## src/rtl/instruction_encoder_pkg.sv

```systemverilog
// Shared RV32I encoding definitions: format codes, opcodes, field positions
// and the immediate range helper used by the encoder (and its decoder twin).
package instruction_encoder_pkg;

    localparam int ISA_XLEN = 32;
    localparam int ISA_ILEN = 32;

    typedef enum logic [2:0] {
        FMT_R = 3'd0,
        FMT_I = 3'd1,
        FMT_S = 3'd2,
        FMT_B = 3'd3,
        FMT_U = 3'd4,
        FMT_J = 3'd5
    } instr_format_t;

    localparam logic [6:0] OPCODE_LOAD   = 7'b0000011;
    localparam logic [6:0] OPCODE_OP_IMM = 7'b0010011;
    localparam logic [6:0] OPCODE_AUIPC  = 7'b0010111;
    localparam logic [6:0] OPCODE_STORE  = 7'b0100011;
    localparam logic [6:0] OPCODE_OP     = 7'b0110011;
    localparam logic [6:0] OPCODE_LUI    = 7'b0110111;
    localparam logic [6:0] OPCODE_BRANCH = 7'b1100011;
    localparam logic [6:0] OPCODE_JALR   = 7'b1100111;
    localparam logic [6:0] OPCODE_JAL    = 7'b1101111;

    localparam int OPCODE_LSB = 0;
    localparam int RD_LSB     = 7;
    localparam int FUNCT3_LSB = 12;
    localparam int RS1_LSB    = 15;
    localparam int RS2_LSB    = 20;
    localparam int FUNCT7_LSB = 25;

    // True when imm is a sign-extension of its low 'bits' bits.
    function automatic logic imm_fits(input logic [ISA_XLEN-1:0] imm, input int unsigned bits);
        logic [ISA_XLEN-1:0] hi;
        hi = $unsigned($signed(imm) >>> (bits - 32'd1));
        return (hi == {ISA_XLEN{1'b0}}) || (hi == {ISA_XLEN{1'b1}});
    endfunction

endpackage

```

## src/rtl/instruction_encoder_pack.sv

```systemverilog
// Combinational packer: decoded fields + full-width immediate -> instruction
// word, plus a flag when the immediate cannot be represented by the format.
module instruction_encoder_pack
    import instruction_encoder_pkg::*;
#(
    parameter int XLEN = 32,
    parameter int ILEN = 32
) (
    input  logic [2:0]      fmt,
    input  logic [6:0]      opcode,
    input  logic [4:0]      rd,
    input  logic [4:0]      rs1,
    input  logic [4:0]      rs2,
    input  logic [2:0]      funct3,
    input  logic [6:0]      funct7,
    input  logic [XLEN-1:0] imm,
    output logic [ILEN-1:0] word,
    output logic            imm_error
);

    // Place each field at its slot; fields a format does not use stay zero.
    always_comb begin
        word      = {ILEN{1'b0}};
        imm_error = 1'b0;
        word[OPCODE_LSB +: 7] = opcode;
        case (fmt)
            FMT_R: begin
                word[RD_LSB +: 5]     = rd;
                word[FUNCT3_LSB +: 3] = funct3;
                word[RS1_LSB +: 5]    = rs1;
                word[RS2_LSB +: 5]    = rs2;
                word[FUNCT7_LSB +: 7] = funct7;
            end
            FMT_I: begin
                word[RD_LSB +: 5]     = rd;
                word[FUNCT3_LSB +: 3] = funct3;
                word[RS1_LSB +: 5]    = rs1;
                word[31:20]           = imm[11:0];
                imm_error             = !imm_fits(imm, 32'd12);
            end
            FMT_S: begin
                word[FUNCT3_LSB +: 3] = funct3;
                word[RS1_LSB +: 5]    = rs1;
                word[RS2_LSB +: 5]    = rs2;
                word[31:25]           = imm[11:5];
                word[11:7]            = imm[4:0];
                imm_error             = !imm_fits(imm, 32'd12);
            end
            FMT_B: begin
                word[FUNCT3_LSB +: 3] = funct3;
                word[RS1_LSB +: 5]    = rs1;
                word[RS2_LSB +: 5]    = rs2;
                word[31]              = imm[12];
                word[30:25]           = imm[10:5];
                word[11:8]            = imm[4:1];
                word[7]               = imm[11];
                imm_error             = !imm_fits(imm, 32'd13) || imm[0];
            end
            FMT_U: begin
                word[RD_LSB +: 5] = rd;
                word[31:12]       = imm[31:12];
                imm_error         = (imm[11:0] != 12'h000);
            end
            FMT_J: begin
                word[RD_LSB +: 5] = rd;
                word[31]          = imm[20];
                word[30:21]       = imm[10:1];
                word[20]          = imm[11];
                word[19:12]       = imm[19:12];
                imm_error         = !imm_fits(imm, 32'd21) || imm[0];
            end
            default: begin
                // Unknown format: emit an all-zero word and flag it.
                word      = {ILEN{1'b0}};
                imm_error = 1'b1;
            end
        endcase
    end

endmodule

```

## src/rtl/instruction_encoder.sv

```systemverilog
// Two-stage elastic RV32I encoder: S1 holds the packed word and range flag,
// S2 presents word + byte PC to the consumer. valid/ready on both sides.
module instruction_encoder
    import instruction_encoder_pkg::*;
#(
    parameter int              XLEN      = 32,
    parameter int              ILEN      = 32,
    parameter logic [XLEN-1:0] BASE_ADDR = {XLEN{1'b0}}
) (
    input  logic            clk,
    input  logic            reset,
    input  logic            in_valid,
    output logic            in_ready,
    input  logic [2:0]      in_format,
    input  logic [6:0]      in_opcode,
    input  logic [4:0]      in_rd,
    input  logic [4:0]      in_rs1,
    input  logic [4:0]      in_rs2,
    input  logic [2:0]      in_funct3,
    input  logic [6:0]      in_funct7,
    input  logic [XLEN-1:0] in_imm,
    output logic            out_valid,
    input  logic            out_ready,
    output logic [ILEN-1:0] out_instr,
    output logic [XLEN-1:0] out_pc,
    output logic            out_imm_error,
    output logic            error_sticky
);

    logic [ILEN-1:0] pack_word_s;
    logic            pack_err_s;
    logic            s2_adv_s;
    logic            s1_adv_s;
    logic            out_fire_s;
    logic [XLEN-1:0] pc_inc_s;

    logic            s1_valid_r;
    logic [ILEN-1:0] s1_word_r;
    logic            s1_err_r;
    logic            s2_valid_r;
    logic [ILEN-1:0] s2_word_r;
    logic            s2_err_r;
    logic [XLEN-1:0] s2_pc_r;
    logic [XLEN-1:0] pc_r;
    logic            sticky_r;

    instruction_encoder_pack #(
        .XLEN (XLEN),
        .ILEN (ILEN)
    ) u_pack (
        .fmt       (in_format),
        .opcode    (in_opcode),
        .rd        (in_rd),
        .rs1       (in_rs1),
        .rs2       (in_rs2),
        .funct3    (in_funct3),
        .funct7    (in_funct7),
        .imm       (in_imm),
        .word      (pack_word_s),
        .imm_error (pack_err_s)
    );

    assign s2_adv_s   = !s2_valid_r || out_ready;
    assign s1_adv_s   = !s1_valid_r || s2_adv_s;
    assign out_fire_s = s2_valid_r && out_ready;
    assign pc_inc_s   = pc_r + XLEN'(32'd4);
    assign in_ready   = s1_adv_s;

    assign out_valid     = s2_valid_r;
    assign out_instr     = s2_word_r;
    assign out_pc        = s2_pc_r;
    assign out_imm_error = s2_err_r;
    assign error_sticky  = sticky_r;

    // S1: capture the packed word whenever the stage is free to move.
    always_ff @(posedge clk) begin
        if (reset) begin
            s1_valid_r <= 1'b0;
            s1_word_r  <= {ILEN{1'b0}};
            s1_err_r   <= 1'b0;
        end else if (s1_adv_s) begin
            s1_valid_r <= in_valid;
            s1_word_r  <= pack_word_s;
            s1_err_r   <= pack_err_s;
        end
    end

    // S2 + PC + sticky error: pc_r is the address of the word in S2 (or of the
    // next word when S2 is empty), so an entering word that replaces one being
    // accepted this cycle takes the already-incremented address.
    always_ff @(posedge clk) begin
        if (reset) begin
            s2_valid_r <= 1'b0;
            s2_word_r  <= {ILEN{1'b0}};
            s2_err_r   <= 1'b0;
            s2_pc_r    <= BASE_ADDR;
            pc_r       <= BASE_ADDR;
            sticky_r   <= 1'b0;
        end else begin
            if (out_fire_s) begin
                pc_r <= pc_inc_s;
                if (s2_err_r) begin
                    sticky_r <= 1'b1;
                end
            end
            if (s2_adv_s) begin
                s2_valid_r <= s1_valid_r;
                if (s1_valid_r) begin
                    s2_word_r <= s1_word_r;
                    s2_err_r  <= s1_err_r;
                    s2_pc_r   <= out_fire_s ? pc_inc_s : pc_r;
                end
            end
        end
    end

endmodule

```

## config.mk

```make
export PLATFORM = ihp-sg13g2
export DESIGN_NAME = instruction_encoder
export DESIGN_NICKNAME = d
export VERILOG_FILES = /design/src/rtl/instruction_encoder_pkg.sv /design/src/rtl/instruction_encoder_pack.sv /design/src/rtl/instruction_encoder.sv
export SDC_FILE = /design/constraint.sdc
export NUM_CORES = 1
export LEC_CHECK = 0
export BUFFER_PORTS_ARGS = -buffer_cell sg13g2_buf_2
export CORE_MARGIN = 24
export CORE_UTILIZATION = 60
export DETAILED_ROUTE_END_ITERATION = 8
export GPL_TIMING_DRIVEN = 0
export PLACE_DENSITY = 0.94
export SLEW_MARGIN = 10
export SYNTH_ARGS = -nofsm -noshare
export SYNTH_HDL_FRONTEND = slang
export SYNTH_SLANG_ARGS = --single-unit
```

## constraint.sdc

```tcl
create_clock -name clk -period 3.81 [get_ports clk]
set_clock_uncertainty 0.15 [all_clocks]
set_input_delay 0.381 -clock clk [delete_from_list [all_inputs] [get_ports clk]]
set_output_delay 0.381 -clock clk [all_outputs]
set_load 0.02 [all_outputs]
```

==> results of run 1 <==
==> state kept, by name, summed over array words and instances (netlist names) <==
| register | cells |
|---|---|
| out_instr | 32 |
| out_valid | 1 |
| pc_r | 30 |
| out_imm_error | 1 |
| error_sticky | 1 |
| s1_valid_r | 1 |
| s1_word_r | 32 |
| out_pc | 30 |
| s1_err_r | 1 |
==> synth_stat cells, drive strengths merged <==
cell type / number
a221oi: 16
nor2b: 2
tiehi: 1
a22oi: 20
and2: 18
nand2b: 2
o21ai: 36
a21o: 5
inv: 14
or2: 1
tielo: 1
nand3b: 1
nand4: 23
nor4: 10
nand2: 90
nor3: 33
xor2: 24
buf: 59
nand3: 20
nor2: 79
and3: 7
and4: 2
a21oi: 70
xnor2: 7
dfrbpq: 129
mux2: 5
==> how the worst max path moves through the flow <==
stage,from,end,slack (ps),cells past startpoint
finish,out_valid,in_ready,1570,9
global route,out_valid,in_ready,1440,9
detailed placement,out_ready,out_pc[28],1640,10
floorplan,out_ready,out_pc[26],2280,8
global placement,out_ready,in_ready,2080,7
CTS,out_valid,in_ready,1580,9
==> layout by cell type, fill, tap and decap left out, types with 5 or more instances in the layout <==
cell type,count
and3_1,7
a21o_1,5
xor2_1,24
tiehi,129
a22oi_1,20
buf_8,19
inv_1,14
a21oi_2,5
nor2_1,79
a221oi_1,16
and2_1,18
nand3_1,20
dlygate4sd3_1,8
dfrbpq_1,129
buf_2,138
a21oi_1,65
nand2_1,90
buf_1,95
nor3_1,33
mux2_1,5
nand4_1,23
buf_4,34
xnor2_1,7
nor4_1,9
o21ai_1,36
==> what timing repair did <==
item	CTS	global route
hold buffers	7	1
endpoints found under the setup margin	0	0
endpoints found under the hold margin	7	1
resized for setup	0	0
==> worst min-delay path: stages <==
cell     delay (ps)
buf_2            80
a21oi_1          50
o21ai_1          50
==> cell type report <==
cell class	count	area share, %
inverter	14	0.523
clock inverter	1	0.0365
clock buffer	49	5.74
timing repair buffer	188	11.3
multi-input combinational	471	29.9
sequential	129	42.4
buffer	59	3.82
tie	131	6.37
==> stage by stage <==
| step | utilization (%) | total power, mW | instance area (um2) |
|---|---|---|---|
| global placement | 74.5 | 2.11 | 13600 |
| finish | 81.9 | 3.14 | 14900 |
| global route | 81.9 | 3.23 | 14900 |
| floorplan | - | 2.03 | 12400 |
| CTS | 81.8 | 3.13 | 14900 |
| detailed placement | 76.4 | 2.13 | 13900 |
==> metal layers <==
| layer | global-route usage (%) | wire, um | vias to the layer above |
|---|---|---|---|
| Metal2 | 28.3 | 14500 | 2800 |
| Metal4 | 0.261 | 1800 | 11 |
| Metal3 | 17.1 | 12300 | 307 |
| Metal5 | 0 | 83 | - |
| Metal1 | - | - | 3051 |
==> cell families after synthesis <==
| family | count (synthesis) |
|---|---|
| multiplexers | 5 |
| AO/OA/AOI/OAI | 147 |
| other | 2 |
| XOR/XNOR | 31 |
| flip-flops | 129 |
| buffers and inverters | 73 |
| AND/OR/NAND/NOR | 288 |
==> power groups by stage <==
stage	Sequential [mW]	Clock (mW)	Combinational, mW
global placement	1.92	0	0.187
detailed placement	1.92	0	0.203
floorplan	1.93	0	0.0976
finish	1.91	1.01	0.217
global route	1.91	1.08	0.236
CTS	1.91	1.02	0.210
==> flow_summary.json, run 1 <==
{
  "synth-xor-area-share_pct": 3.93,
  "combPwrFrac_pct": 6.9,
  "via_per_inst": 5.92,
  "power_switching_mw": 0.542,
  "die_w_um": 186,
  "rrSetupSlack_ps": 1760,
  "rsz0062_at_grt": "no",
  "antenna_found_initial": 0,
  "setup_tns_ps": 0,
  "drv_fanout": 1,
  "synthTopCellsByArea": "dfrbpq_1, nand2_1, a21oi_1",
  "cp.arrival_ps": 1700,
  "grt_max_degree": 17,
  "slew_viol_final": 0,
  "max-cap-violations": 0,
  "cellInternalPower_mw": 2.59,
  "syn_to_final_growth_pct": 30.4,
  "first_iter_violations": 359,
  "ff_latch_area_mm2": 0.00632,
  "leakagePower_nw": 312,
  "cts.sinks": 129,
  "fp.coreArea_mm2": 0.0182,
  "clock_power_share_pct": 32.3,
  "drt_pass1_iterations": 5,
  "root_buffer": "buf_4",
  "insertedDiodeCount": 0,
  "grt-ovfl-total": 0,
  "r2r-start": "out_valid",
  "clockBufferDepth": 3,
  "fin_cells": 1042,
  "synthesis.area_mm2": 0.0114,
  "ys_types": 33,
  "hp-class": "input pin to flip-flop",
  "fmax_mhz": 447,
  "synth_compound_area_share_pct": 13.1,
  "hp-start": "in_imm[0]",
  "num_rows": 35,
  "critical_path.startpoint_type": "flip-flop",
  "setup_ws_ps": 1570,
  "tapCellCount": 0,
  "yosysTopAreaCell": "dfrbpq_1",
  "critPathMaxStageDelay_ps": 220,
  "worstPathCellList": "buf_16 > nand2b_1 > nor2_1 > buf_2 > buf_1 > inv_2 > buf_1 > buf_1 > buf_2",
  "drive_gt1_share_pct": 19.2,
  "drc": 0,
  "switching_share_pct": 17.3,
  "rr_worst_depth": 10,
  "setup_viol_count_final": 0,
  "synth-simple-area-share_pct": 21.1,
  "synth_seq_cells": 129,
  "dp_slack_ps": 1640,
  "grt_util_all_layers_pct": 11.1,
  "min_path_cells": 3,
  "crit_fanout": 8,
  "ys_warn_count": 1,
  "clk_latency_ps": 430,
  "vias": 6169,
  "cts_tree": "built",
  "seqPwrFrac_pct": 60.8,
  "grt_pass1_vias": 6070,
  "hold_slack_ps": 31.7,
  "clk_pin_slew_worst_paths_ps": 40,
  "hold_end": "s1_err_r",
  "wl_um": 28600,
  "wl_per_cell_um": 27.5,
  "cts-buffers-inserted": 49,
  "htree_num_levels": 5,
  "final_nets": 1114,
  "power.density_mw_per_mm2": 210,
  "fillers": 685,
  "path_common_cell": "buf_1",
  "worstMarginPinSlew_ps": 298,
  "slew_headroom_pct": 88.1,
  "worstSetupEndpointType": "primary output",
  "synth_comb_area_leader": "simple AND/OR/NAND/NOR gates",
  "avgSynthCellArea_um2": 17.0,
  "ant_nets": 0,
  "synth.top_cell.area_share_pct": 55.2,
  "peakVddDrop_v": 0.00541,
  "reg2reg_to": "out_pc[28]",
  "cp_data_required_time_ps": 3280,
  "period_needed_ps": 2240,
  "period_share_pct": 58.7,
  "synth_cells": 675,
  "crit_family": "buffers and inverters",
  "status": "finished with violations",
  "dp_cells": 984,
  "slowest_stage": "dfrbpq_1",
  "worst-path-buf-inv": 7,
  "muxShareOfSynthArea_pct": 0.793,
  "gp_congestion": 0.603,
  "seq_area_frac_synth_pct": 55.2,
  "port_buffers": 133,
  "pin_count": 139,
  "grt_pass1_wl_um": 42900,
  "postCtsSetupBuffers": 0,
  "critical_path_class": "flip-flop to primary output",
  "start_util_pct": 62.8,
  "hold_viol": 0,
  "multi_input_area_mm2": 0.00446,
  "violations": "fanout limit",
  "dieHeight_um": 186,
  "dp_hpwl_um": 21400,
  "die-area_mm2": 0.0346
}
No activity file was read; power rests on OpenSTA's default activity.
==> run 2: changes to the inputs <==
Settings changed: ABC_AREA set to 1, CORE_UTILIZATION 60 to 49, PLACE_DENSITY 0.94 to 0.84.
Clock period 3.81 ns to 1.95 ns, I/O delays scaled along.
==> flow_summary.json, run 2 <==
{
  "status": "finished with violations",
  "violations": "fanout limit",
  "worstSetupEndpointType": "primary output",
  "vias": 5802,
  "num_rows": 38,
  "power.density_mw_per_mm2": 491,
  "clk_pin_slew_worst_paths_ps": 20,
  "cts-buffers-inserted": 49,
  "clock_power_share_pct": 43.9,
  "hp-class": "input pin to flip-flop",
  "port_buffers": 134,
  "dp_cells": 930,
  "start_util_pct": 50.4,
  "grt_max_degree": 17,
  "antenna_found_initial": 0,
  "crit_fanout": 8,
  "synthTopCellsByArea": "dfrbpq_1, a21oi_1, o21ai_1",
  "setup_viol_count_final": 0,
  "wl_per_cell_um": 26.0,
  "ant_nets": 0,
  "synth_most_common_cell": "dfrbpq_1",
  "hold_viol": 0,
  "critPathMaxStageDelay_ps": 410,
  "totalPowerFinal_mw": 7.71,
  "clockBufferDepth": 3,
  "drt_pass1_iterations": 5,
  "dp_hpwl_um": 20000,
  "peakVddDrop_v": 0.00311,
  "mostFrequentLayoutCell": "buf_2",
  "insertedDiodeCount": 0,
  "period_share_pct": 94.7,
  "leakagePower_nw": 472,
  "clk_latency_ps": 360,
  "slew_viol_final": 0,
  "fp.coreArea_mm2": 0.0212,
  "pin_count": 139,
  "switching_share_pct": 16.9,
  "drv_fanout": 1,
  "grt_pass1_wl_um": 41100,
  "seqPwrFrac_pct": 49.1,
  "yosysTopAreaCell": "dfrbpq_1",
  "tapCellCount": 0,
  "fillers": 881,
  "die_w_um": 196,
  "power_switching_mw": 1.31,
  "final_cell_mix": "buf_2, dfrbpq_1, tiehi, a21oi_1, o21ai_1",
  "synthesis.area_mm2": 0.0107,
  "dr_wl_metal3_um": 11200,
  "metal2Wirelength_um": 14900,
  "combPwrFrac_pct": 7.0,
  "wl_um": 27300,
  "final_nets": 1121,
  "gp_congestion": 0.595,
  "cts_tree": "built",
  "synth.top_cell.area_share_pct": 59.2,
  "cts.sinks": 129,
  "top_layer": "Metal4",
  "seq_area_frac_synth_pct": 59.2,
  "via_per_inst": 5.53,
  "root_buffer": "buf_8",
  "yosys-top-cells-count": "dfrbpq_1, a21oi_1, o21ai_1, inv_1, nor2_1",
  "synth_seq_cells": 129,
  "dpl-instance-area_mm2": 0.0131,
  "slew_headroom_pct": 77.2,
  "cp_data_required_time_ps": 1600,
  "dp_slack_ps": -259,
  "ys_types": 29,
  "drc": 0,
  "htree_num_levels": 5,
  "fmax_mhz": 542,
  "ys_warn_count": 1,
  "critical_path_class": "input pin to primary output",
  "synth-main-ff-cell": "dfrbpq_1",
  "final_core_util_pct": 74.2,
  "cp.arrival_ps": 1500,
  "hold_slack_ps": 34.1,
  "syn_to_final_growth_pct": 47.1,
  "synth_cells": 630,
  "slowest_stage": "dlygate4sd3_1",
  "dieHeight_um": 196,
  "die-area_mm2": 0.0382,
  "fin_cells": 1049,
  "setup_ws_ps": 103,
  "setup_tns_ps": 0,
  "stdcell_area_mm2": 0.0157,
  "cellInternalPower_mw": 6.40,
  "drive_gt1_share_pct": 19.3,
  "period_needed_ps": 1850,
  "max-cap-violations": 0,
  "avgSynthCellArea_um2": 16.9,
  "worstMarginPinSlew_ps": 571,
  "critical_path.startpoint_type": "input pin",
  "grt-ovfl-total": 0,
  "wl_metal4_um": 1220,
  "first_iter_violations": 430,
  "worstPathCellList": "buf_2 > dlygate4sd3_1 > nor2b_2 > inv_1 > nor2_2 > inv_1 > buf_1 > buf_4 > buf_1 > buf_4 > buf_2",
  "grt_util_all_layers_pct": 9.45,
  "grt_pass1_vias": 5760
}
==> run 2: changes by cell type after synthesis, moves of 7 or more <==
cell     before  now
nand2_1      90   27
inv_1        13   71
o21ai_1      36   83
a21oi_1      65   96
nor3_1       33    5
xor2_1       24    4
nand4_1      23    5
nor2_1       79   61
and2_1       18    1
buf_1        48   38
a22oi_1      20   28
and3_1        7    0
==> run 2: routing by layer <==
| layer | track usage [%] | up-vias |
|---|---|---|
| Metal4 | 0.149 | 0 |
| Metal3 | 13.7 | 227 |
| Metal5 | 0 | - |
| Metal2 | 25.3 | 2591 |
| Metal1 | - | 2984 |
==> run 2: cell families after synthesis <==
group	synth area share, %
compound gates	20.6
xor+xnor	2.18
buf+inv	6.51
flops	59.2
other cells	0.136
simple gates	11.3
==> run 2: critical path: cells and delay by family <==
| family | cells | cell delay [ps] |
|---|---|---|
| simple gates | 2 | 160 |
| buf+inv | 9 | 1150 |
==> run 2: worst paths after layout <==
kind / slack (ps) / depth (start not counted) / end / from
min reg2reg: 140 / 2 / out_instr[21] / s1_word_r[21]
max: 100 / 11 / in_ready / out_ready
min: 30 / 5 / s1_word_r[20] / in_rs2[0]
max reg2reg: 150 / 11 / out_pc[30] / out_valid
==> run 2: area by class of cell <==
| class | count | area (um2) | share of cell area [%] |
|---|---|---|---|
| clock inverter | 1 | 5.44 | 0.0347 |
| inverter | 71 | 386 | 2.46 |
| clock buffer | 49 | 1500 | 9.58 |
| sequential | 129 | 6320 | 40.3 |
| buffer | 41 | 308 | 1.96 |
| timing repair buffer | 240 | 2570 | 16.4 |
| multi-input combinational | 387 | 3650 | 23.2 |
| tie | 131 | 951 | 6.06 |
==> run 2: what timing repair did <==
action,4_1_cts,5_1_grt
hold buffers,63,0
hold endpoints to repair,38,0
pin swaps,3,3
endpoints found under the setup margin,16,33
gates resized for setup,3,5
setup buffers,3,3
cloned,0,0
==> run 2: power groups by stage <==
| stage | Clock, mW | Combinational [mW] | Sequential [mW] |
|---|---|---|---|
| final | 3.39 | 0.539 | 3.78 |
| after global routing | 3.54 | 0.589 | 3.79 |
| after CTS | 3.41 | 0.525 | 3.78 |
| after detailed placement | 0 | 0.436 | 3.81 |
| after global placement | 0 | 0.410 | 3.80 |
| after floorplan | 0 | 0.181 | 3.85 |
==> run 3: changes to the inputs <==
Settings changed: ABC_AREA 1 to 0, CORE_UTILIZATION 49 to 50.
==> flow_summary.json, run 3 (synthesized netlist as in run 1, its figures left out) <==
{
  "port_buffers": 133,
  "antenna_found_initial": 0,
  "fillers": 998,
  "violations": "fanout limit",
  "wl_per_cell_um": 27.8,
  "leakagePower_nw": 502,
  "vias": 6295,
  "die-area_mm2": 0.0397,
  "rrSetupSlack_ps": 180,
  "dpl-instance-area_mm2": 0.0139,
  "hold_slack_ps": 20.1,
  "worstMarginPinSlew_ps": 291,
  "drv_fanout": 1,
  "stdcell_area_mm2": 0.0162,
  "clk_pin_slew_worst_paths_ps": 30,
  "wl_um": 30000,
  "rsz0062_at_grt": "no",
  "cts-buffers-inserted": 49,
  "first_iter_violations": 524,
  "root_buffer": "buf_8",
  "drive_gt1_share_pct": 19.0,
  "worstSetupEndpointType": "flip-flop",
  "clk_latency_ps": 370,
  "final_cell_mix": "buf_2, tiehi, dfrbpq_1, buf_1, nand2_1",
  "cts_tree": "built",
  "r2r-start": "out_valid",
  "mostFrequentLayoutCell": "buf_2",
  "cts.sinks": 129,
  "final_nets": 1150,
  "clockBufferDepth": 3,
  "cp.arrival_ps": 1900,
  "grt_max_degree": 17,
  "power.density_mw_per_mm2": 472,
  "dp_hpwl_um": 22200,
  "syn_to_final_growth_pct": 41.4,
  "dieHeight_um": 199,
  "ff_latch_area_mm2": 0.00632,
  "grt_pass1_wl_um": 45300,
  "multi_input_area_mm2": 0.00446,
  "fp.coreArea_mm2": 0.0223,
  "pin_count": 139,
  "insertedDiodeCount": 0,
  "via_per_inst": 5.84,
  "status": "finished with violations",
  "gp_congestion": 0.545,
  "die_w_um": 199,
  "endpoint": "s1_word_r[19]",
  "peakVddDrop_v": 0.0121,
  "period_share_pct": 93.1,
  "tapCellCount": 0,
  "period_needed_ps": 1810,
  "max-cap-violations": 0,
  "htree_num_levels": 5,
  "setup_viol_count_final": 0,
  "slew_viol_final": 0,
  "drt_pass1_iterations": 5,
  "grt_pass1_vias": 6292,
  "cp_data_required_time_ps": 2030,
  "slew_headroom_pct": 88.4,
  "grt_util_all_layers_pct": 10.2,
  "critical_path_class": "input pin to flip-flop",
  "drc": 0,
  "hp-class": "input pin to flip-flop",
  "hold_viol": 0,
  "start_util_pct": 51.3,
  "reg2reg_to": "s1_word_r[19]",
  "critical_path.startpoint_type": "input pin",
  "grt-ovfl-total": 0,
  "crit_fanout": 8,
  "crit_path_start": "out_ready",
  "rr_worst_depth": 9,
  "num_rows": 39,
  "fmax_mhz": 551,
  "ant_nets": 0
}
[run 3: critical path: stages]
cell and delay [ps]:
dlygate4sd3_1 380, buf_8 90, nand2b_1 120, nor2_1 70, buf_2 100, buf_1 120
buf_1 230, a221oi_1 80, dlygate4sd3_1 420, nor3_1 80
[run 3: how the worst min path moves through the flow]
stage / startpoint / slack [ps] / cells past startpoint / endpoint
final: in_funct7[0] / 20 / 5 / s1_word_r[25]
after detailed placement: error_sticky / 130 / 2 / error_sticky
after CTS: in_funct7[3] / 5 / 5 / s1_word_r[28]
after global routing: in_funct7[3] / 5 / 5 / s1_word_r[28]
after floorplan: s1_word_r[0] / 120 / 2 / s1_word_r[0]
after global placement: s1_word_r[5] / 130 / 2 / out_instr[5]
[run 3: cell type report]
class                           count  share of cell area [%]
Buffer                             59                    3.52
Clock buffer                       49                    9.30
Clock inverter                      1                  0.0337
Inverter                           14                   0.482
Multi-Input combinational cell    471                    27.6
Sequential cell                   129                    39.1
Tie cell                          131                    5.88
Timing Repair Buffer              224                    14.1
[run 3: through the flow]
step	TNS [ps]	std cells	worst slack, ps	util [%]	total power [mW]
finish	0	1078	135	72.6	7.63
global placement	0	937	345	60.9	4.12
CTS	0	1078	20.5	72.4	7.63
detailed placement	-1220	984	-137	62.5	4.15
floorplan	0	804	504	-	3.97
global route	0	1078	41.7	72.6	7.83
[run 3: per-layer routing]
layer   global-route usage [%]  wire length [um]  up-vias
Metal1                       -                 -     3118
Metal2                    27.1             16000     2861
Metal3                    14.5             12000      311
Metal4                   0.789              2010        5
Metal5                       0                42        -
[run 3: report_power, final]
| part | internal [mW] | total, mW | switching (mW) |
|---|---|---|---|
| registers | 3.70 | 3.74 | 0.0343 |
| clock network | 2.43 | 3.42 | 0.992 |
| logic | 0.204 | 0.476 | 0.271 |
| total | 6.33 | 7.63 | 1.30 |
[run 3: repair_timing]
action / CTS / global route
hold buffers: 43 / 0
gates resized for setup: 1 / 6
setup endpoints to repair: 16 / 15
cloned: 0 / 0
hold endpoints to repair: 34 / 0
pin swaps: 2 / 3
setup buffers: 1 / 0
